[src/rtl/ps2_kb_fifo.sv]
// PS/2 keyboard receiver: input synchronisers, KB_CLK glitch filter, frame FSM with timeout,
// scan-code FIFO and CPU read port. Build option PS2_PARITY_DROP_EN discards bad-parity frames.
module ps2_kb_fifo #(
    parameter int FIFO_AW    = 3,
    parameter int FILTER_LEN = 4,
    parameter int TIMEOUT    = 2048
) (
    input  logic       CLK2,
    input  logic       RST,
    input  logic       KB_CLK,
    input  logic       KB_DATA,
    input  logic       CS,
    input  logic       RD,
    input  logic       A0,
    output logic [7:0] DOUT,
    output logic       DOE,
    output logic       INT
);

    localparam int DEPTH = 2 ** FIFO_AW;
    localparam int CW    = FIFO_AW + 1;
    localparam int FCW   = $clog2(FILTER_LEN + 1);
    localparam int TOW   = $clog2(TIMEOUT + 1);
`ifdef PS2_PARITY_DROP_EN
    localparam bit DROP_BAD = 1'b1;
`else
    localparam bit DROP_BAD = 1'b0;
`endif

    typedef enum logic [1:0] {S_IDLE, S_DATA, S_PARITY, S_STOP} state_t;

    logic [1:0]     kb_clk_sync_q, kb_data_sync_q, cs_sync_q, rd_sync_q;
    logic           filt_q, filt_prev_q;
    logic [FCW-1:0] fcnt_q;
    logic           kb_clk_s, kb_data_s, fall;

    assign kb_clk_s  = kb_clk_sync_q[1];
    assign kb_data_s = kb_data_sync_q[1];
    assign fall      = filt_prev_q & ~filt_q;

    // NOTE: RST is sampled on CLK2 like any other input, so it stays out of the sensitivity list.
    always_ff @(posedge CLK2) begin
        if (!RST) begin
            kb_clk_sync_q  <= 2'b11;
            kb_data_sync_q <= 2'b11;
            cs_sync_q      <= 2'b11;
            rd_sync_q      <= 2'b11;
            filt_q         <= 1'b1;
            filt_prev_q    <= 1'b1;
            fcnt_q         <= '0;
        end else begin
            kb_clk_sync_q  <= {kb_clk_sync_q[0], KB_CLK};
            kb_data_sync_q <= {kb_data_sync_q[0], KB_DATA};
            cs_sync_q      <= {cs_sync_q[0], CS};
            rd_sync_q      <= {rd_sync_q[0], RD};
            filt_prev_q    <= filt_q;
            // The filtered clock flips only after FILTER_LEN consecutive opposite samples.
            if (kb_clk_s != filt_q) begin
                if (fcnt_q == FCW'(FILTER_LEN - 1)) begin
                    filt_q <= kb_clk_s;
                    fcnt_q <= '0;
                end else begin
                    fcnt_q <= fcnt_q + FCW'(1);
                end
            end else begin
                fcnt_q <= '0;
            end
        end
    end

    state_t         state_q;
    logic [2:0]     bitcnt_q;
    logic [7:0]     sr_q;
    logic           par_ok_q;
    logic [TOW-1:0] tmo_q;
    logic           push_q, perr_set_q, ferr_set_q;

    always_ff @(posedge CLK2) begin
        if (!RST) begin
            state_q    <= S_IDLE;
            bitcnt_q   <= '0;
            sr_q       <= '0;
            par_ok_q   <= 1'b0;
            tmo_q      <= '0;
            push_q     <= 1'b0;
            perr_set_q <= 1'b0;
            ferr_set_q <= 1'b0;
        end else begin
            push_q     <= 1'b0;
            perr_set_q <= 1'b0;
            ferr_set_q <= 1'b0;
            if (fall || state_q == S_IDLE) tmo_q <= '0;
            else                           tmo_q <= tmo_q + TOW'(1);

            if (fall) begin
                case (state_q)
                    S_IDLE: begin
                        if (!kb_data_s) begin
                            state_q  <= S_DATA;
                            bitcnt_q <= '0;
                        end
                    end
                    S_DATA: begin
                        sr_q     <= {kb_data_s, sr_q[7:1]};
                        bitcnt_q <= bitcnt_q + 3'd1;
                        if (bitcnt_q == 3'd7) state_q <= S_PARITY;
                    end
                    S_PARITY: begin
                        par_ok_q <= ^{sr_q, kb_data_s};
                        state_q  <= S_STOP;
                    end
                    S_STOP: begin
                        if (kb_data_s) begin
                            push_q     <= par_ok_q | ~DROP_BAD;
                            perr_set_q <= ~par_ok_q;
                        end else begin
                            ferr_set_q <= 1'b1;
                        end
                        state_q <= S_IDLE;
                    end
                    default: state_q <= S_IDLE;
                endcase
            end else if (state_q != S_IDLE && tmo_q == TOW'(TIMEOUT - 1)) begin
                state_q <= S_IDLE;
            end
        end
    end

    logic [7:0]         mem [DEPTH];
    logic [FIFO_AW-1:0] wr_ptr_q, rd_ptr_q;
    logic [CW-1:0]      count_q, count_d;
    logic               acc, acc_q, a0_q;
    logic               ovr_q, perr_q, ferr_q, int_q;
    logic               nempty, full, acc_end, pop, clr_req, wr, ovr_set;
    logic [7:0]         status, dout_mux;

    assign acc     = ~cs_sync_q[1] & ~rd_sync_q[1];
    assign acc_end = acc_q & ~acc;
    assign nempty  = (count_q != '0);
    assign full    = (count_q == CW'(DEPTH));
    assign pop     = acc_end & ~a0_q & nempty;
    assign clr_req = acc_end & a0_q;
    assign wr      = push_q & (~full | pop);
    assign ovr_set = push_q & full & ~pop;
    assign status  = {3'b000, ferr_q, perr_q, ovr_q, full, nempty};

    always_comb begin
        count_d = count_q;
        if (wr && !pop)      count_d = count_q + CW'(1);
        else if (pop && !wr) count_d = count_q - CW'(1);
    end

    // NOTE: the storage array has no reset; only entries below count_q are ever read out.
    always_ff @(posedge CLK2) begin
        if (RST && wr) mem[wr_ptr_q] <= sr_q;
    end

    always_ff @(posedge CLK2) begin
        if (!RST) begin
            wr_ptr_q <= '0;
            rd_ptr_q <= '0;
            count_q  <= '0;
            acc_q    <= 1'b0;
            a0_q     <= 1'b0;
            ovr_q    <= 1'b0;
            perr_q   <= 1'b0;
            ferr_q   <= 1'b0;
            int_q    <= 1'b1;
        end else begin
            acc_q   <= acc;
            count_q <= count_d;
            int_q   <= (count_d == '0);
            if (acc && !acc_q) a0_q <= A0;
            if (wr)  wr_ptr_q <= wr_ptr_q + FIFO_AW'(1);
            if (pop) rd_ptr_q <= rd_ptr_q + FIFO_AW'(1);
            // A set event in the clear cycle wins.
            ovr_q  <= ovr_set    | (ovr_q  & ~clr_req);
            perr_q <= perr_set_q | (perr_q & ~clr_req);
            ferr_q <= ferr_set_q | (ferr_q & ~clr_req);
        end
    end

    always_comb begin
        dout_mux = 8'h00;
        if (acc) begin
            if (A0)          dout_mux = status;
            else if (nempty) dout_mux = mem[rd_ptr_q];
        end
    end

    assign DOUT = dout_mux;
    assign DOE  = acc;
    assign INT  = int_q;

endmodule

[config.mk]
export PLATFORM = ihp-sg13g2
export DESIGN_NAME = ps2_kb_fifo
export DESIGN_NICKNAME = d
export VERILOG_FILES = /design/src/rtl/ps2_kb_fifo.sv
export SDC_FILE = /design/constraint.sdc
export NUM_CORES = 1
export LEC_CHECK = 0
export BUFFER_PORTS_ARGS = -buffer_cell sg13g2_buf_2
export CAP_MARGIN = 25
export CORE_MARGIN = 24
export CORE_UTILIZATION = 32
export CTS_CLUSTER_SIZE = 5
export DETAILED_ROUTE_END_ITERATION = 8
export GPL_TIMING_DRIVEN = 0
export SYNTH_ARGS = -nofsm -noshare
export SYNTH_HDL_FRONTEND = slang
export SYNTH_SLANG_ARGS = --single-unit
export TNS_END_PERCENT = 50
[constraint.sdc]
create_clock -name CLK2 -period 1.7 [get_ports CLK2]
set_clock_uncertainty 0.05 [all_clocks]
set_input_delay 0.085 -clock CLK2 [delete_from_list [all_inputs] [get_ports CLK2]]
set_output_delay 0.085 -clock CLK2 [all_outputs]
set_load 0.1 [all_outputs]
Word level (Yosys, flattened, before mapping)
Memory sizes are Yosys's and may differ from the RTL's. A register that Yosys moved wholly into a read port is not among the register bits.
Index checks and enable logic that the tools add are counted.
{"block": "classes", "div": 0, "n_addsub": 7, "reduce_logical": 25, "n_eq_ne": 11, "n_mul": 0, "bitwise": 27, "n_mux": 18, "shift": 0, "magnitude_cmp": 0}
{"op": "2-to-1 mux 8 bit", "count": 3}
{"op": "adder 12 x 1 -> 12 bit (second input constant)", "count": 1}
{"op": "adder 3 x 1 -> 3 bit (second input constant)", "count": 4}
{"op": "bitwise AND 1 bit", "count": 12}
{"op": "== test 12 x 11 -> 1 bit (second input constant)", "count": 1}
{"op": "NOT 1 bit", "count": 11}
{"op": "2-to-1 mux 3 bit", "count": 3}
{"op": "AND reduction 3 bit", "count": 3}
{"op": "parity 9 bit", "count": 1}
{"op": "2-to-1 mux 2 bit", "count": 4}
{"op": "2-to-1 mux 4 bit", "count": 2}
{"op": "case mux 2 bit (4 select lines)", "count": 1}
{"op": "inequality test 3 bit (second input constant)", "count": 2}
{"op": "case mux 3 bit (2 select lines)", "count": 1}
{"op": "AND reduction 2 bit", "count": 3}
{"op": "nonzero test 2 bit", "count": 3}
{"op": "logical AND 1 bit", "count": 5}
{"op": "adder 4 x 1 -> 4 bit (second input constant)", "count": 1}
{"op": "== test 2 bit (second input constant)", "count": 2}
{"op": "== test 4 bit (second input constant)", "count": 1}
{"op": "zero test 4 bit", "count": 1}
{"op": "2-to-1 mux 1 bit", "count": 4}
{"op": "bitwise OR 1 bit", "count": 4}
{"op": "AND reduction 4 bit", "count": 1}
{"op": "12 further kinds", "count": 14}
{"block": "totals", "rom_bits": 0, "in_bits": 7, "out_inout_bits": 10, "regBits": 58, "word_cells": 113, "latchBits": 0, "ram_bits": 64, "mem_count": 1}
{"name": "mem", "words": 8, "word_bits": 8, "rd": 1, "rd_ports_with_merged_regs": 1, "write_ports": 1, "line": "129", "rtl": "logic [7:0] mem [DEPTH];"}

Logic depth before layout (Yosys ltp)
Gate-level depths: netlist (run 1).
{"block": "depth", "ltp_word": 13, "ltp_mapped": 7, "mapped_depth_nobuf": 5}

Least setup slack after synthesis (run 1)
OpenSTA, ideal clock, no wires.
{"block": "synth_timing", "path_kind": "reg-to-output", "start": "reg cs_sync_q[1]", "end": "out DOUT[1]", "n_path_buf": 1, "arrival_ps": 1858, "slack_ps": -293, "stages_incl_launch_ff": 6, "t_required_ps": 1565, "cell_sequence": "dfrbpq_1 or2_1 buf_2 inv_1 nand2b_1 nor3_1"}
{"block": "synth_between", "elab_chain_cells": 3}
{"element": "start, declared", "line": "32", "rtl": "logic [1:0] kb_clk_sync_q, kb_data_sync_q, cs_sync_q, rd_sync_q;"}
{"element": "start signal, assigned", "line": "54", "rtl": "cs_sync_q <= {cs_sync_q[0], CS};"}
{"element": "NOT 1 bit", "line": "137", "rtl": "assign acc = ~cs_sync_q[1] & ~rd_sync_q[1];"}
{"element": "bitwise AND 1 bit", "line": "137"}
{"element": "named net DOE", "line": "16", "rtl": "output logic DOE,"}
{"element": "2-to-1 mux 8 bit", "line": "185", "rtl": "if (acc) begin"}
{"element": "end, declared", "line": "15", "rtl": "output logic [7:0] DOUT,"}
The timed path passes the listed nets, and every way through them passes these cells.

==> results of run 1 <==
## layout by cell type, fill, tap and decap left out, drive strengths merged
cell type / instances
nor3: 11
xor2: 11
and3: 2
o21ai: 27
a221oi: 2
or2: 5
nor2: 43
inv: 11
nand3: 18
nand2: 28
buf: 140
nor2b: 12
and4: 3
and2: 7
a21o: 2
xnor2: 17
mux4: 16
mux2: 66
a22oi: 3
tiehi: 125
or4: 2
dfrbpq: 125
nand3b: 4
nand4: 4
nand2b: 17
nor4: 8
a21oi: 27
dlygate4sd3: 7
## metal layers
layer / routed length [µm] / track usage (%) / vias to the layer above
Metal5: 0 / 0 / -
Metal3: 7840 / 7.345 / 59
Metal4: 266 / 0 / 0
Metal2: 10250 / 11.98 / 1825
Metal1: - / - / 2247
## report_power, final
part,internal [mW],total [mW],switching [mW]
logic,0.0312,0.0907,0.0594
registers,3.99,3.99,0.00660
clock network,2.79,3.88,1.10
total,6.80,7.97,1.16
## kinds of logic (layout without fill, tap and decap cells)
kind of cell / after synthesis / count (layout) / synth area share, %
muxes: 82 / 82 / 16.45
buffers and inverters: 53 / 158 / 5.251
DFF: 125 / 125 / 55.73
AOI/OAI and AO/OA: 61 / 61 / 5.300
other: 1 / 125 / 0.06605
and+or+nand+nor: 164 / 164 / 13.51
xor gates and xnor gates: 28 / 28 / 3.699
## area by class of cell
class	count	share of cell area [%]
flip-flops and latches	125	43.40
multi-input cells	335	30.53
clock buffers	49	10.65
tie cells	125	6.422
repair buffers	55	4.559
plain buffers	43	3.930
inverters	8	0.3982
clock inverters	3	0.1156
## how the worst max path moves through the flow
stage,startpoint,end,slack (ns),cells after the start
after floorplan,cs_sync_q[1],DOUT[1],0.005,5
after global placement,flip-flop,DOUT[0],0.15,6
after detailed placement,flip-flop,DOUT[4],-0.12,8
after CTS,count_q[1],DOUT[2],0.0006,7
after global routing,flip-flop,DOUT[3],-0.004,7
final,flip-flop,DOUT[3],0.09,7
## repair_timing
action                                 in CTS  in global routing
resized for setup                          26                 16
endpoints found under the hold margin       7                  0
hold buffers                                7                  0
setup endpoints to repair                   8                  8
pin swaps                                   2                  2
setup buffers                               3                  3
## state kept, by name, indices dropped and copies added (netlist names), 3 cells and up, named ones only
signal	count
mem	64
tmo_q	12
sr_q	8
count_q	4
bitcnt_q	3
fcnt_q	3
rd_ptr_q	3
wr_ptr_q	3
## metrics by stage
step / util, % / setup TNS, ns / instance area (µm²)
final: 42.02 / 0 / 14130
after global routing: 42.02 / -0.003611 / 14130
after CTS: 41.69 / 0 / 14010
after detailed placement: 36.38 / -0.2574 / 12230
after global placement: 35.80 / 0 / 12030
after floorplan: - / 0 / 11900
==> impl_metrics.ini, run 1 <==
[run_status]
status = finished with violations
violations = max-fanout violations

[global_route]
grt_antenna_before_repair = 0
track_usage_pct = 4.709
grt_overflow = 0
grt_pass1_wl_um = 29430
grt_max_degree = 17
grt_pass1_vias = 4392

[yosys]
ys_ff_latch = 125
yosysMostFrequentCell = dfrbpq_1
ys_types = 37
synth_ff_type = dfrbpq_1
ys_seq_area_share_pct = 55.73
syn-cell-area_um2 = 10990
synth_top_area_share_pct = 55.73
syn_area_per_cell_um2 = 21.38
synth_area_leaders = dfrbpq_1 (56%), mux2_1 (11%), mux4_1 (5.5%), nor2_1 (2.8%), xnor2_1 (2.2%)
synth_warnings = 1
syn_inst = 514
yosys.area.top_type = dfrbpq_1
synth_common_cells = dfrbpq_1 (125), mux2_1 (66), nor2_1 (42), nand2_1 (27), o21ai_1 (27)

[worst_setup_path]
crit_fanout = 6
critPathBufInv = 3
cp.required_ns = 1.56
critPathTopFamily = buffers and inverters
rr_worst_depth = 8
r2r_end = mem[7][0]
critPathMaxStageDelay_ns = 0.21
crit_arrival_ns = 1.48
worstReg2RegStart = a0_q
cp_slowest_cell = buf_4
cp_cell_sequence = buf_8 -> buf_1 -> mux4_1 -> nor2b_1 -> a21oi_1 -> o21ai_1 -> buf_4
critPathCaptureType = output pin
crit_type = reg2out
critPathLaunchType = flip-flop
r2r_setup_slack_ns = 0.16

[clock_tree]
cts-buffers-inserted = 49
cts-root-buf = buf_8
cts.clk_slew.worst_paths_ns = 0.02
clock_sinks = 125
htreeDepth = 5
clk-insertion-delay-late_ns = 0.36
cts_tree = done
clk_path_buf_depth = 3

[drt]
drt-total-wl_um = 18360
num_vias = 4131
drc = 0
ant_nets = 0
viasPerCell = 5.560
avgRoutedWirePerCell_um = 24.71
dr.pass1.iters = 4
drt_iter0_markers = 186

[finish]
area_delta_synth_final_pct = 28.57
nFillCells = 1974
fin_cells = 743
drive_gt1_share_pct = 16.42
seqCellArea_um2 = 6131
finish.net_count = 749
antenna-diode-count = 0
multi_input_area_um2 = 4313

[min_path]
holdCritStartpoint = par_ok_q
holdPathStages = 1
holdPathEnd = perr_set_q
hold_class = reg2reg

[sta]
layout_setup_ws_ns = 0.08785
slew_viol_final = 0
worstMarginPinSlew_ns = 0.3915
finalCritPeriodShare_pct = 94.83
finalCriticalPeriod_ns = 1.612
hold_violations = 0
relSlewSlack_pct = 84.39
hold-worst-slack_ns = 0.1990
drv_fanout = 1
fmax_mhz = 620.3
finalSetupViolCount = 0

[run]
maxCapViolCount = 0

[die]
die_area_um2 = 54430
start_util_pct = 32.69
die_w_um = 233.3
tapCellCount = 0
dieHeight_um = 233.3
coreArea_um2 = 33620
pin_count = 17
num_rows = 48

[placed_design]
dpl.hpwl_um = 12930
portBuffers = 15
gp_congestion = 0.4617
dp_cells = 680
post-place-ws_ns = -0.1229

[power]
p_leak_nw = 1320
design_power_total_mw = 7.967
ir_drop_v = 0.007435
p_per_area_nw_per_um2 = 564.0
No activity file was read; power rests on OpenSTA's default activity.
==> inputs of run 2 (changes only) <==
==> constraint.sdc (replaced) <==
create_clock -name CLK2 -period 1.7 [get_ports CLK2]
set_clock_uncertainty 0.05 [all_clocks]
set_input_delay 0.17 -clock CLK2 [delete_from_list [all_inputs] [get_ports CLK2]]
set_output_delay 0.17 -clock CLK2 [all_outputs]
set_load 0.1 [all_outputs]
==> impl_metrics.ini, run 2 (same netlist as run 1, synthesis figures left out) <==
[power]
p_clk_share_pct = 48.9
swShare_pct = 14.76
p_per_area_nw_per_um2 = 557.7
internal_power_mw = 6.804
p_leak_nw = 1313
comb_power_share_pct = 1.1
ir_drop_v = 0.005723
net-switching-power_mw = 1.179
power_frac_seq_pct = 50.0

[sta]
fmax_mhz = 612.3
finalSetupViolCount = 0
slew_viol_final = 0
finalCritPeriodShare_pct = 96.06
rsz0062_at_grt = yes
relSlewSlack_pct = 84.37
worstMarginPinSlew_ns = 0.3919
hold_violations = 0
finalCriticalPeriod_ns = 1.633
drv_fanout = 1

[clock_tree]
clk_path_buf_depth = 3
htreeDepth = 5
cts-buffers-inserted = 49
clk-insertion-delay-late_ns = 0.37
cts_tree = done
cts-root-buf = buf_8
cts.clk_slew.worst_paths_ns = 0.02
clock_sinks = 125

[placed_design]
dpl.hpwl_um = 12870
gp_congestion = 0.4638
portBuffers = 15
dpl_cell_area_um2 = 12250
dp_cells = 680

[die]
coreArea_um2 = 33620
pin_count = 17
tapCellCount = 0
dieHeight_um = 233.3
die_w_um = 233.3
die_area_um2 = 54430
num_rows = 48
start_util_pct = 32.69

[run_status]
violations = max-fanout violations
status = finished with violations

[worst_setup_path]
critPathCaptureType = output pin
cp_cell_sequence = buf_8 -> buf_8 -> buf_16 -> mux4_1 -> a21oi_1 -> o21ai_1 -> buf_8
r2r_setup_slack_ns = 0.16
critPathMostFrequentCell = buf_8
r2r_end = mem[7][3]
critPathLaunchType = flip-flop
worstReg2RegStart = a0_q
cp.required_ns = 1.48
rr_worst_depth = 8
cp_slowest_cell = mux4_1
crit_fanout = 8
critPathMaxStageDelay_ns = 0.19
critPathTopFamily = buffers and inverters
critPathBufInv = 4
crit_type = reg2out
crit_arrival_ns = 1.41

[finish]
regMostFlops = mem
finish.net_count = 755
area_delta_synth_final_pct = 30.30
drive_gt1_share_pct = 16.42
mostFrequentLayoutCells = tiehi (125), dfrbpq_1 (120), mux2_1 (66), buf_8 (54), buf_1 (48)
fin_cells = 749
fin_area_um2 = 14320
largest_register_ffs = 64
antenna-diode-count = 0
final_common_cell = tiehi
fin_util_pct = 42.59
top_regs = mem x64, tmo_q x12, sr_q x8

[min_path]
holdPathEnd = a0_q
hold_class = in2reg
holdPathStages = 3
holdCritStartpoint = RST

[drt]
drt_iter0_markers = 172
dr.pass1.iters = 4
ant_nets = 0
drc = 0
avgRoutedWirePerCell_um = 24.91
num_vias = 4116
viasPerCell = 5.495
drt-total-wl_um = 18660

[global_route]
track_usage_pct = 4.665
grt_antenna_before_repair = 0
grt_overflow = 0
grt_pass1_vias = 4259
grt_max_degree = 17
grt_pass1_wl_um = 28900

[run]
maxCapViolCount = 0
==> run 2: changes by cell type in the layout (fill, tap and decap cells not counted), moves of 2 or more <==
cell / before / now
nor2_1: 42 / 40
nor2_2: 1 / 3
buf_1: 37 / 48
buf_8: 47 / 54
buf_4: 16 / 6
dlygate4sd3_1: 7 / 5
buf_2: 23 / 20
buf_16: 17 / 20
==> run 2: area by class of cell <==
type / instances / area, µm²
Buffer: 40 / 511.7
Tie cell: 125 / 907.2
Sequential cell: 125 / 6133
Inverter: 8 / 56.25
Clock inverter: 3 / 16.33
Timing Repair Buffer: 64 / 863.7
Multi-Input combinational cell: 335 / 4326
Fill cell: 1961 / 19300
Clock buffer: 49 / 1504
==> run 2: worst max path at each step <==
| stage | cells past startpoint | end |
|---|---|---|
| 6_report | 7 | DOUT[2] |
| 5_1_grt | 6 | DOUT[3] |
| 4_1_cts | 8 | DOUT[3] |
| 3_5_place_dp | 7 | DOUT[3] |
| 3_3_place_gp | 6 | DOUT[3] |
| 2_1_floorplan | 5 | DOUT[1] |
==> run 2: worst reg2reg max path: cells and delay by family (launching register included) <==
| kind | cells | stage delay, ns |
|---|---|---|
| compound gates | 1 | 0.19 |
| buf+inv | 3 | 0.38 |
| flops | 1 | 0.17 |
| mux | 1 | 0.19 |
| simple gates | 3 | 0.45 |
==> run 2: per-layer routing <==
| layer | vias to the layer above | wire length [µm] | global-route usage [%] |
|---|---|---|---|
| Metal1 | 2260 | - | - |
| Metal2 | 1790 | 10540 | 11.92 |
| Metal3 | 66 | 7818 | 7.238 |
| Metal4 | 0 | 302 | 0 |
| Metal5 | - | 0 | 0 |
==> run 2: power groups by stage <==
stage          registers [mW]  logic, mW  clock network, mW
6_report                 3.99     0.0909               3.90
3_5_place_dp             4.02     0.0782                  0
4_1_cts                  3.99     0.0882               3.94
5_1_grt                  3.99      0.105               4.09
2_1_floorplan            4.02     0.0591                  0
3_3_place_gp             4.02     0.0751                  0
==> run 2: timing repair <==
item / in CTS / in global routing
pin swaps: 4 / 5
hold buffers: 5 / 0
hold endpoints to repair: 5 / 0
setup buffers: 10 / 8
gates resized for setup: 46 / 19
endpoints found under the setup margin: 8 / 7
gates cloned: 0 / 0
==> run 2: through the flow <==
step | worst slack [ns] | setup TNS, ns | power, mW | hold WS (ns)
floorplan | -0.04885 | -0.1040 | 4.079 | 0.1767
global placement | 0.1408 | 0 | 4.097 | 0.1821
detailed placement | -0.09068 | -0.2216 | 4.101 | 0.1832
CTS | -0.04703 | -0.1263 | 8.021 | 0.005039
global route | -0.01634 | -0.02260 | 8.190 | 0.02479
finish | 0.06693 | 0 | 7.985 | 0.02658
==> inputs of run 3 (changes only) <==
Settings changed: BUFFER_PORTS_ARGS -buffer_cell sg13g2_buf_2 to unset, CORE_UTILIZATION 32 to 27, DONT_BUFFER_PORTS set to 1.
==> impl_metrics.ini, run 3 (same netlist as run 1, synthesis figures left out) <==
[drt]
drc = 0
num_vias = 4105
drt_iter0_markers = 223
viasPerCell = 5.562
drt-total-wl_um = 18800
avgRoutedWirePerCell_um = 25.48
dr.pass1.iters = 4
ant_nets = 0

[die]
tapCellCount = 0
dieHeight_um = 249.7
num_rows = 52
die_area_um2 = 62370
die_w_um = 249.7
coreArea_um2 = 39630
start_util_pct = 27.73
pin_count = 17

[placed_design]
gp_congestion = 0.4799
dp_cells = 665
dpl.hpwl_um = 13000
dpl_cell_area_um2 = 12110
post-place-ws_ns = -0.5317
portBuffers = 0

[finish]
fin_cells = 738
fin_util_pct = 35.55
drive_gt1_share_pct = 14.77
top_regs = mem x64, tmo_q x12, sr_q x8
area_delta_synth_final_pct = 28.20
antenna-diode-count = 0
mostFrequentLayoutCells = tiehi (125), dfrbpq_1 (124), mux2_1 (66), buf_8 (49), buf_1 (46)
largest_register_ffs = 64
fin_area_um2 = 14090
finish.net_count = 744
final_common_cell = tiehi
regMostFlops = mem

[sta]
relSlewSlack_pct = 55.51
slew_viol_final = 0
rsz0062_at_grt = yes
hold_violations = 0
worstMarginPinSlew_ns = 1.115
layout_setup_ws_ns = -0.4653
finalSetupViolCount = 8
drv_fanout = 1
finalCritPeriodShare_pct = 127.4
fmax_mhz = 461.8
finalCriticalPeriod_ns = 2.165

[global_route]
grt_pass1_wl_um = 29200
grt_max_degree = 17
grt_antenna_before_repair = 0
track_usage_pct = 4.159
grt_overflow = 0
grt_pass1_vias = 4315

[worst_setup_path]
critPathLaunchType = flip-flop
crit_fanout = 6
critPathMaxStageDelay_ns = 0.84
crit_arrival_ns = 1.95
critPathCaptureType = output pin
cp.required_ns = 1.48
cp_slowest_cell = o21ai_1
cp_cell_sequence = or2_2 -> inv_16 -> nand2b_1 -> nand2b_1 -> buf_8 -> o21ai_1
critPathMostFrequentCell = nand2b_1
crit_type = reg2out

[clock_tree]
clk_path_buf_depth = 3
cts-root-buf = buf_8
clock_sinks = 125
cts_tree = done
clk-insertion-delay-late_ns = 0.37
cts-buffers-inserted = 49
htreeDepth = 5
cts.clk_slew.worst_paths_ns = 0.02

[run]
maxCapViolCount = 0

[power]
p_leak_nw = 1692
ir_drop_v = 0.008157
p_per_area_nw_per_um2 = 567.5

[run_status]
status = finished with violations
violations = max-fanout violations, negative setup slack

[min_path]
hold_class = in2reg
[run 3: power by group]
part	switching [mW]	internal (mW)
clock network	1.13	2.79
logic	0.0581	0.0269
registers	0.00673	3.99
[run 3: cell type report]
type / count / area (µm²)
buffer: 43 / 580.6
sequential: 125 / 6125
tie: 125 / 907.2
timing repair buffer: 50 / 564.3
clock buffer: 49 / 1504
fill: 2465 / 25540
inverter: 8 / 72.58
clock inverter: 3 / 16.33
multi-input combinational: 335 / 4316
[run 3: worst max-delay path, delay by kind of cell (launching register included)]
kind / cells / cell delay (ns)
buffers and inverters: 2 / 0.17
DFF: 1 / 0.17
and+or+nand+nor: 3 / 0.40
AOI/OAI and AO/OA: 1 / 0.84
[run 3: routing by layer]
metal,up-vias,wire length [µm],GRT usage [%]
Metal5,-,0,0
Metal4,0,214,0
Metal3,49,8084,6.702
Metal2,1829,10500,10.29
Metal1,2227,-,-
[run 3: path summary, 6_finish.rpt]
check	to	start	depth (start not counted)	slack, ns
max	DOUT[2]	cs_sync_q[1]	6	-0.47
min	count_q[1]	RST	3	0.05
max reg2reg	mem[7][3]	cs_sync_q[1]	7	0.14
min reg2reg	perr_set_q	par_ok_q	1	0.18
[run 3: metrics by stage]
| step | hold slack, ns | total power, mW | setup TNS (ns) |
|---|---|---|---|
| floorplan | 0.1767 | 4.079 | -0.1040 |
| global placement | 0.1840 | 4.091 | -1.922 |
| detailed placement | 0.1873 | 4.095 | -3.099 |
| CTS | 0.04202 | 8.027 | -2.749 |
| global route | 0.05399 | 8.194 | -3.730 |
| finish | 0.05493 | 7.994 | -2.925 |
[run 3: what timing repair did]
action                                 CTS  global route
setup buffers                           10            11
pin swaps                                8             4
hold buffers                             5             0
endpoints found under the hold margin    5             0
gates resized for setup                 31            15
setup endpoints to repair                8            15
